<file path="src/rtl/pc_fetch_sequencer.sv">
// Program-counter owner and instruction-fetch sequencer.
// Fetches one word per instruction over a req/ack handshake, holds it for a
// single EXEC cycle, then picks the next PC (sequential, branch or jalr).
// Provides halt/resume and a sticky trap (fetch timeout, illegal select,
// misaligned target). Reset is synchronous and active-low.
module pc_fetch_sequencer #(
   parameter int               XLEN            = 32,
   parameter logic [XLEN-1:0]  RESET_VECTOR    = '0,
   parameter int               IMEM_ADDR_WIDTH = 8,
   parameter int               MAX_WAIT        = 15
) (
   input  logic                       clk,
   input  logic                       rst,
   output logic                       imem_req,
   output logic [IMEM_ADDR_WIDTH-1:0] imem_addr,
   input  logic                       imem_ack,
   input  logic [XLEN-1:0]            imem_rdata,
   output logic [XLEN-1:0]            instr,
   output logic                       instr_valid,
   output logic [XLEN-1:0]            pc,
   input  logic [1:0]                 pc_src,
   input  logic                       branch_taken,
   input  logic [XLEN-1:0]            branch_offset,
   input  logic [XLEN-1:0]            jalr_target,
   input  logic                       halt_req,
   input  logic                       resume,
   output logic [2:0]                 state,
   output logic                       trap,
   output logic [1:0]                 trap_cause
);

   typedef enum logic [2:0] {
      ST_FETCH = 3'd0,
      ST_WAIT  = 3'd1,
      ST_EXEC  = 3'd2,
      ST_HALT  = 3'd3,
      ST_TRAP  = 3'd4
   } state_t;

   localparam logic [XLEN-1:0] PC_STEP    = XLEN'(4);
   localparam logic [XLEN-1:0] BIT0_MASK  = ~XLEN'(1);
   localparam logic [7:0]      MAX_WAIT_C = 8'(MAX_WAIT);

   localparam logic [1:0] CAUSE_NONE     = 2'b00;
   localparam logic [1:0] CAUSE_TIMEOUT  = 2'b01;
   localparam logic [1:0] CAUSE_ILL_SRC  = 2'b10;
   localparam logic [1:0] CAUSE_MISALIGN = 2'b11;

   state_t            state_q, state_d;
   logic [XLEN-1:0]   pc_q, pc_d;
   logic [XLEN-1:0]   instr_q, instr_d;
   logic [7:0]        wait_cnt_q, wait_cnt_d;
   logic [1:0]        cause_q, cause_d;
   logic [XLEN-1:0]   pc_seq;
   logic [XLEN-1:0]   pc_cand;

   // State register: every flop is cleared by the synchronous active-low reset
   always_ff @(posedge clk) begin
      if (!rst) begin
         state_q    <= ST_FETCH;
         pc_q       <= RESET_VECTOR;
         instr_q    <= '0;
         wait_cnt_q <= '0;
         cause_q    <= CAUSE_NONE;
      end else begin
         state_q    <= state_d;
         pc_q       <= pc_d;
         instr_q    <= instr_d;
         wait_cnt_q <= wait_cnt_d;
         cause_q    <= cause_d;
      end
   end

   // Next-state logic: fetch handshake, timeout counting and next-PC selection
   always_comb begin
      state_d    = state_q;
      pc_d       = pc_q;
      instr_d    = instr_q;
      wait_cnt_d = wait_cnt_q;
      cause_d    = cause_q;

      // Arithmetic wraps modulo 2^XLEN; jalr always drops bit 0.
      pc_seq = pc_q + PC_STEP;
      case (pc_src)
         2'b01:   pc_cand = branch_taken ? (pc_q + branch_offset) : pc_seq;
         2'b10:   pc_cand = jalr_target & BIT0_MASK;
         default: pc_cand = pc_seq;
      endcase

      case (state_q)
         ST_FETCH: begin
            if (imem_ack) begin
               instr_d    = imem_rdata;
               wait_cnt_d = '0;
               state_d    = ST_EXEC;
            end else begin
               wait_cnt_d = 8'd1;
               state_d    = ST_WAIT;
            end
         end
         ST_WAIT: begin
            if (imem_ack) begin
               instr_d    = imem_rdata;
               wait_cnt_d = '0;
               state_d    = ST_EXEC;
            end else if (wait_cnt_q == MAX_WAIT_C) begin
               cause_d = CAUSE_TIMEOUT;
               state_d = ST_TRAP;
            end else begin
               wait_cnt_d = wait_cnt_q + 8'd1;
            end
         end
         ST_EXEC: begin
            // A faulting instruction leaves pc pointing at itself.
            if (pc_src == 2'b11) begin
               cause_d = CAUSE_ILL_SRC;
               state_d = ST_TRAP;
            end else if (pc_cand[1:0] != 2'b00) begin
               cause_d = CAUSE_MISALIGN;
               state_d = ST_TRAP;
            end else begin
               pc_d    = pc_cand;
               state_d = halt_req ? ST_HALT : ST_FETCH;
            end
         end
         ST_HALT: begin
            if (resume) begin
               state_d = ST_FETCH;
            end
         end
         ST_TRAP: begin
            state_d = ST_TRAP;
         end
         default: begin
            state_d = ST_FETCH;
         end
      endcase
   end

   // Moore outputs decoded from the current state
   always_comb begin
      imem_req    = 1'b0;
      instr_valid = 1'b0;
      trap        = 1'b0;
      case (state_q)
         ST_FETCH, ST_WAIT: imem_req    = 1'b1;
         ST_EXEC:           instr_valid = 1'b1;
         ST_TRAP:           trap        = 1'b1;
         default:           ;
      endcase
   end

   assign imem_addr  = pc_q[IMEM_ADDR_WIDTH+1:2];
   assign instr      = instr_q;
   assign pc         = pc_q;
   assign state      = state_q;
   assign trap_cause = cause_q;

endmodule
</file>
<file path="config.mk">
export PLATFORM = ihp-sg13g2
export DESIGN_NAME = pc_fetch_sequencer
export DESIGN_NICKNAME = d
export VERILOG_FILES = /design/src/rtl/pc_fetch_sequencer.sv
export SDC_FILE = /design/constraint.sdc
export NUM_CORES = 1
export LEC_CHECK = 0
export ABC_AREA = 1
export BUFFER_PORTS_ARGS = -buffer_cell sg13g2_buf_2
export CORE_MARGIN = 17
export CORE_UTILIZATION = 30
export CTS_BUF_LIST = sg13g2_buf_4
export CTS_CLUSTER_DIAMETER = 200
export DETAILED_ROUTE_END_ITERATION = 6
export PLACE_DENSITY_LB_ADDON = 0.12
export SLEW_MARGIN = 25
export SYNTH_ARGS = -nofsm -noshare
export SYNTH_HDL_FRONTEND = slang
export SYNTH_SLANG_ARGS = --single-unit
</file>
<file path="constraint.sdc">
create_clock -name clk -period 5.1 [get_ports clk]
set_input_delay 0.255 -clock clk [delete_from_list [all_inputs] [get_ports clk]]
set_output_delay 0.255 -clock clk [all_outputs]
set_load 0.05 [all_outputs]
</file>
==> results of run 1 <==
==> state kept, by name, indices dropped and copies added, names as in the netlist <==
register / cells
instr: 32
pc: 32
wait_cnt_q: 8
state: 3
trap_cause: 2
==> cells by family (layout without fill, tap and decap cells) <==
family                    Yosys count  in the layout  share of synthesized area
xor gates and xnor gates           22             22                     0.0316
AOI/OAI and AO/OA                 207            207                      0.206
buffers and inverters             176            381                      0.103
and+or+nand+nor                   350            350                      0.285
other                               1             77                   0.000718
DFF                                77             77                      0.373
==> power by group through the flow <==
stage,registers (mW),clock network (mW),logic (mW)
final,0.903,0.276,0.352
after global routing,0.906,0.320,0.388
after CTS,0.903,0.294,0.354
after detailed placement,0.915,0,0.353
after global placement,0.914,0,0.352
after floorplan,0.983,0,0.164
==> worst max-delay path, delay by kind of cell (launching register included) <==
kind / cells / cell delay [ps]
DFF: 1 / 270
and+or+nand+nor: 24 / 2140
AOI/OAI and AO/OA: 2 / 250
buffers and inverters: 7 / 380
==> layer usage <==
metal,part of all wire,track usage,routed length (um)
Metal5,0,0,0
Metal4,0.0066,0,171
Metal3,0.49,0.131,12700
Metal2,0.50,0.166,13100
==> layout by cell type, fill, tap and decap left out <==
master           count
sg13g2_nor2b_2       1
sg13g2_a21oi_1     101
sg13g2_buf_2       182
sg13g2_inv_2         8
sg13g2_buf_4        17
sg13g2_nand2_2       9
sg13g2_nor3_1       25
sg13g2_nand3_1      31
sg13g2_nand3b_1      9
sg13g2_and3_1        2
sg13g2_nor2_2       10
sg13g2_xnor2_1      15
sg13g2_dfrbpq_1     77
sg13g2_nor2b_1      16
sg13g2_nand2b_1     19
sg13g2_tiehi        77
sg13g2_nor2_1       87
sg13g2_and2_1        1
sg13g2_nor4_1        1
sg13g2_o21ai_1      68
sg13g2_or2_1         2
sg13g2_a221oi_1     38
sg13g2_inv_1       133
sg13g2_nand2_1     133
sg13g2_xor2_1        7
sg13g2_nor3_2        4
sg13g2_buf_1        41
==> through the flow <==
step	util	instances	hold WS [ps]	setup slack, ps	total power [mW]
after CTS	0.380	1114	92.3	1960	1.55
final	0.380	1114	119	1940	1.53
after global routing	0.380	1114	72.5	1560	1.61
after global placement	0.372	1094	297	2010	1.27
after detailed placement	0.372	1094	298	1990	1.27
after floorplan	-	909	279	2200	1.15
==> cell type report <==
cell class / instances / area (um^2)
inverters: 138 / 766
multi-input cells: 579 / 5290
fillers: 2295 / 20600
tie cells: 77 / 559
clock buffers: 17 / 247
clock inverters: 3 / 16.3
repair buffers: 223 / 1950
flip-flops and latches: 77 / 3770
==> how the worst min path moves through the flow <==
stage	start	end	slack, ps	depth (start not counted)
global route	imem_rdata[3]	instr[3]$_SDFFE_PN0P_	70	3
global placement	wait_cnt_q[1]$_SDFFE_PN0P_	wait_cnt_q[1]$_SDFFE_PN0P_	300	2
floorplan	wait_cnt_q[1]$_SDFFE_PN0P_	wait_cnt_q[1]$_SDFFE_PN0P_	280	2
finish	imem_rdata[21]	instr[21]$_SDFFE_PN0P_	120	3
CTS	imem_rdata[19]	instr[19]$_SDFFE_PN0P_	90	3
detailed placement	trap_cause[0]$_SDFFE_PN0P_	trap_cause[0]$_SDFFE_PN0P_	300	2
==> results by stage, run 1 <==
Pwr:
- The logic gate share of total power is 0.230.
- In this run the power spent charging and discharging nets is 0.416 mW.
- The power density over the cells is 121 mW/mm^2.
- The fraction of power spent switching nets is 0.272.
- The share of total power dissipated in sequential elements is 0.590.
- The static leakage is 1310 nW.
- The power share of the clock group is 0.180.
- Cell internal power was estimated by the tool at 1.11 mW.
- The worst-case IR drop observed on VDD is 3.24 mV.

Placement:
- Summed over all nets, the half-perimeter wirelength after detailed placement is 21.6 mm.
- The routability-driven placement congestion ratio is 0.562.
- The placed instance area is 0.0123 mm^2.
- The port buffer count is 182.

Floorplan:
- The boundary pin count is 184.
- The die covers 0.0473 mm^2.
- The horizontal die dimension is 218 um.
- The row count is 48.
- From bottom edge to top edge, the die measures 218 um.
- The starting density of the core is 0.305.
- The design received a total of 0 well taps at floorplan.
- The placeable core region is 0.0332 mm^2.

Detailed routing:
- Dividing the detail-routed wire length by the instance count gives 23.3 um.
- After detailed routing, the number of vias per cell comes to 5.22.
- For this block, the via count after detailed routing is 5819.
- Before antenna repair, the detailed router went through 4 iterations.
- The post-detailed-route DRC marker count is 0.
- The detail route stage leaves a number of antenna-violating nets equal to 0.
- The final routed wirelength across all metal layers is 26.0 mm.
- The count of routing violations after the opening detailed-route iteration is 284.

Synth:
- The largest total area in the synthesized netlist belongs to sg13g2_dfrbpq_1.
- The count of synthesis-stage warnings from yosys is 1.
- The mapped netlist covers 0.0101 mm^2.
- Counting instances in the post-synthesis netlist gives the leading cell types as sg13g2_nand2_1, sg13g2_inv_1, sg13g2_a21oi_1.
- The average cell area after synthesis is 12.1 um^2.
- The predominant post-synthesis flop cell is sg13g2_dfrbpq_1.
- The sequential share of the synthesized area is 0.373.
- Synthesis inferred 77 register bits.
- By area the synthesized netlist is led by sg13g2_dfrbpq_1, sg13g2_nand2_1, sg13g2_a21oi_1, sg13g2_inv_1, sg13g2_nor2_1.
- Of the post-synthesis cell area, the dominant cell type holds 0.373.
- By instance count, the leading cell after synthesis is sg13g2_nand2_1.
- The netlist uses 25 different library cells.
- The number of standard cells after synthesis is 833.

STA:
- The clock period minus final worst setup slack is 3160 ps.
- The final worst-path cycle share is 0.620.
- In this run the tightest slew margin relative to its limit is 0.861.
- The measured slew at the worst slew-check pin is 349 ps.
- Setup repair after global routing left no endpoint under its margin.
- The maximum clock frequency is 316 MHz.
- Summed over all failing endpoints, the final setup total negative slack is 0 ps.
- Between clock sinks in the finished design, the worst skew comes to 8.97 ps.
- The number of max-fanout violations in the final report is 1.
- The max-slew violation total from the final report is 0.
- The setup violation total in the final timing report is 0.
- The count of endpoints failing hold in the final timing report is 0.

Layout:
- The count of nets after finishing is 1217.
- In the final layout, the share of cells above drive strength 1 is 0.207.
- The number of antenna cells inserted is 0.
- Compared with the post-synthesis result, the final layout area differs by 24.6%.
- The cell area after layout is 0.0126 mm^2.

Global route:
- The via count of the first global-routing pass is 6090.
- The largest net degree at the start of global routing is 17.
- The number of antenna violations at the first check in global routing is 0.
- The wire length of the first global-routing pass is 39.8 mm.
- The sum of overflow across all layers after global routing is 0.
- For this run, the total global-route usage over all layers was measured as 0.0735.

Critical path:
- The largest fanout on the critical path is 7.
- The timing endpoint of the critical path is pc[31]$_SDFFE_PN0P_.
- The category of the worst setup path capture point is a register.
- The end of the worst register-to-register path is pc[31]$_SDFFE_PN0P_.
- The startpoint of the worst setup timing path is pc[2]$_SDFFE_PN0P_.
- For this run, the slowest stage of the critical path takes 270 ps.
- The dominant cell type by count on the critical path is sg13g2_nor2_2.
- On the critical path, the stage with the largest delay is an instance of sg13g2_dfrbpq_1.
- The classification of the worst setup path is register to register.
- The worst register-to-register path has a depth of 33.
- The setup slack of the most critical reg-to-reg path is 1940 ps.
- The critical register-to-register path startpoint is pc[2]$_SDFFE_PN0P_.
- The startpoint class of the critical path is a register.
- The worst path arrival time is 3340 ps.
- The worst path required time is 5280 ps.

Clock tree:
- The TritonCTS clock tree is built.
- The count of clock tree sinks is 77.
- Clock-pin slew was measured on the worst setup and hold paths at 50 ps.
- Clock tree synthesis selected as its root buffer the cell sg13g2_buf_4.
- Once the clock tree was built, the resizer swapped 0 gates to a different size.
- The number of buffers inserted by hold repair at cts is 0.
- The number of clock buffers added by TritonCTS is 17.
- The later pin in the worst-skew pair is clocked with a latency of 300 ps.
- Counting along the longest clock path gives a buffer depth of 2.
- The post-CTS setup repair buffer count is 0.
- The H-tree depth reported by CTS is 4.

Run status:
- The flow ran to the end, but the final reports show violations.
- The checks that failed: max-fanout violations.

Worst hold path:
- The path category of the worst min-delay check is input port to register.

Job:
- The tool flagged a number of max-cap violations equal to 0.
Power figures use the tool's default switching activity.
==> run 2: changes to the inputs <==
==> constraint.sdc (replaced) <==
create_clock -name clk -period 2.7 [get_ports clk]
set_input_delay 0.135 -clock clk [delete_from_list [all_inputs] [get_ports clk]]
set_output_delay 0.135 -clock clk [all_outputs]
set_load 0.05 [all_outputs]
==> run 2 against run 1 <==
  * Core utilization grew 6.2 points
  * Sequential share of layout area decreased by 4.1 points
  * Hold slack lost 78 ps
  * Clock skew rose by 4.7 ps
  * Critical path depth rose by 2
  * Register-to-register slack worse by 2100 ps
  * Die area stayed put
  * The flow finishes with violations (max-fanout violations, negative setup slack)
  * First-iteration DRC count up 29%
  * Largest power group unchanged
  * Clock-buffer cell count stayed put
==> results by stage, run 2 (synthesized netlist as in run 1, its figures left out) <==
Critical path:
- The slowest stage of the critical path is the sg13g2_dfrbpq_2 cell.
- The most numerous cell type found on the critical path is sg13g2_buf_1.
- STA classifies the critical path startpoint as a register.
- STA classifies the critical path endpoint as a register.
- The delay of the slowest cell on the worst path is 210 ps (-60 ps).
- The worst path required time is 2870 ps (-2410 ps).
- The worst path arrival time is 3040 ps (-300 ps).
- The classification of the worst setup path is register to register.
- The largest fanout on the critical path is 3 (-4).

Detailed routing:
- The post-route antenna net violation count came to 0 (unchanged).
- The post-detailed-route DRC marker count is 0 (unchanged).
- The final routed wirelength across all metal layers is 29.1 mm (+12%).
- The wire length per cell is 21.8 um (-6.5%).
- The routed via count came to 6729 (+16%).
- The via density per instance was 5.05 (-3.4%).
- The number of search-and-repair iterations in the first detailed-routing pass was 4 (unchanged).
- The count of routing violations after the opening detailed-route iteration came to 365 (+29%).

Global route:
- The Metal2 track demand over resource in global routing was 0.200 (+0.0336).
- The number of antenna violations at the first check in global routing is 0 (unchanged).
- The Metal4 routing resource usage after global routing came to 0.00223 (+0.00223).
- The via count of the first global-routing pass is 7115 (+17%).
- The Metal3 capacity usage during global routing is 0.138 (+0.00668).
- The largest net degree at the start of global routing is 17 (unchanged).
- The wire length of the first global-routing pass came to 45.5 mm (+15%).
- The peak-usage layer in the global routing report is Metal2.
- The total routing resource utilization after global routing is 0.0832 (+0.00974).
- The sum of overflow across all layers after global routing is 0 (unchanged).

Layout:
- Relative to the synthesized area, the layout overhead comes to 44.9%.
- The number of antenna cells inserted is 0 (unchanged).
- The library cell used most frequently in the layout, excluding fill and tap cells, is sg13g2_buf_1.
- The cell area after layout is 0.0146 mm^2 (+16%).
- The fraction of layout cells with a size suffix above 1 is 0.211 (+0.00344).
- Leaving out fill and tap cells, the most frequent cells in the layout are sg13g2_buf_1, sg13g2_buf_2, sg13g2_inv_1, sg13g2_nand2_1, sg13g2_a21oi_1.
- The number of cells in the finished layout apart from fillers is 1333 (+20%).
- The count of nets after finishing is 1424 (+17%).
- The layout filler cell count came to 2177 (-5.1%).
- The utilization after layout is 0.441 (+0.0617).

Floorplan:
- The boundary pin count is 184 (unchanged).
- The floorplan die area came to 0.0473 mm^2 (unchanged).
- The number of well-tap cells placed is 0 (unchanged).
- The horizontal die dimension was 218 um (unchanged).
- The starting density of the core came to 0.305 (unchanged).
- The placeable core region is 0.0332 mm^2 (unchanged).
- The row count was 48 (unchanged).
- The die span in y is 218 um (unchanged).

Pwr:
- The final total power is 3.04 mW (+99%).
- The static leakage is 1210 nW (-7.1%).
- The power density over the cells is 208 mW/mm^2 (+71%).
- The worst voltage drop across the vdd grid was 3.67 mV (+13%).

STA:
- Setup repair after global routing could not meet its margin everywhere.
- The maximum clock frequency is 349 MHz (+10%).
- The count of endpoints failing hold in the final timing report came to 0 (unchanged).
- The final hold slack is 41.2 ps (-78.2 ps).
- The largest clock skew in the final design was 13.7 ps (+4.72 ps).
- The setup violation total in the final timing report came to 3 (+3).
- The final worst-path cycle share is 1.06 (+0.441).
- The measured slew at the worst slew-check pin is 333 ps (-16.5 ps).
- The max-slew violation total from the final report is 0 (unchanged).
- The clock period minus final worst setup slack came to 2860 ps (-298 ps).
- The number of max-fanout violations in the final report is 1 (unchanged).
- The worst setup margin is -162 ps (-2100 ps).
- The worst slew margin relative to its limit was 0.867 (+0.00659).

Clock tree:
- The maximum clock path buffer count was 2 (unchanged).
- The buffer type at the clock tree root is sg13g2_buf_4.
- TritonCTS built the clock tree.
- The count of clock tree sinks was 77 (unchanged).
- The TritonCTS buffer count came to 17 (unchanged).
- The H-tree depth reported by CTS came to 4 (unchanged).
- The clock transition at the register clock pins on the worst setup and hold paths after CTS is 60 ps (about the same).
- The source-to-sink clock delay at the later pin of the worst-skew pair came to 300 ps (about the same).

Placement:
- The instance count after placement with tap cells included is 1166 (+6.6%).
- The port buffer count was 182 (unchanged).
- The placed instance area was 0.0129 mm^2 (+4.3%).
- The HPWL reported at the end of detailed placement is 22.5 mm (+4.1%).
- The routability-driven placement congestion ratio is 0.564 (+0.25%).

Worst hold path:
- The min-delay analysis places its worst path in the category input port to register.

Job:
- The count of max-cap constraint violations is 0 (unchanged).

Run status:
- The run finished, with violations left.
- The final reports fail on max-fanout violations, negative setup slack.
==> run 2: repair_timing <==
| action | in CTS | in global routing |
|---|---|---|
| setup endpoints to repair | 3 | 13 |
| hold buffers | 32 | 1 |
| hold endpoints to repair | 32 | 1 |
| pin swaps | 7 | 17 |
| resized for setup | 11 | 38 |
| setup buffers | 120 | 16 |
| gates cloned | 0 | 0 |
==> run 2: final timing paths <==
check	startpoint	end	slack (ps)	cells after the start
setup / recovery	pc[2]$_SDFFE_PN0P_	pc[8]$_SDFFE_PN0P_	-160	35
setup reg to reg	pc[2]$_SDFFE_PN0P_	pc[8]$_SDFFE_PN0P_	-160	35
hold reg to reg	wait_cnt_q[1]$_SDFFE_PN0P_	wait_cnt_q[1]$_SDFFE_PN0P_	310	2
hold / removal	rst	instr[24]$_SDFFE_PN0P_	40	3
==> run 2: final cells by class <==
cell class	count	area, um^2	share of cell area
multi-input combinational	579	5420	0.370
timing repair buffer	430	3780	0.258
sequential	77	3780	0.258
inverter	138	778	0.0531
tie	77	559	0.0382
clock buffer	17	247	0.0168
clock inverter	15	81.6	0.00557
==> run 2: report_power, final <==
part           switching (mW)  internal, mW  total, mW
logic                   0.495         0.287      0.782
registers              0.0469          1.65       1.70
clock network           0.310         0.247      0.558
total                   0.852          2.19       3.04
==> run 2: worst max-delay path: cells and delay by family, from the launching register on <==
family                 cells  cell delay [ps]
AO/OA/AOI/OAI              2              190
buffers and inverters     25             1650
flip-flops                 1              210
AND/OR/NAND/NOR            8              680
==> run 2: per-stage QoR <==
stage / setup TNS (ps) / worst slack (ps)
finish: -342 / -162
global route: -2590 / -449
CTS: -16.1 / -10.6
detailed placement: -169 / -90.6
global placement: -52.7 / -41.0
floorplan: -168 / -91.7
==> run 2: metal layers <==
layer	part of all wire	wire, um
Metal5	0	0
Metal4	0.028	813
Metal2	0.52	15000
Metal3	0.46	13300
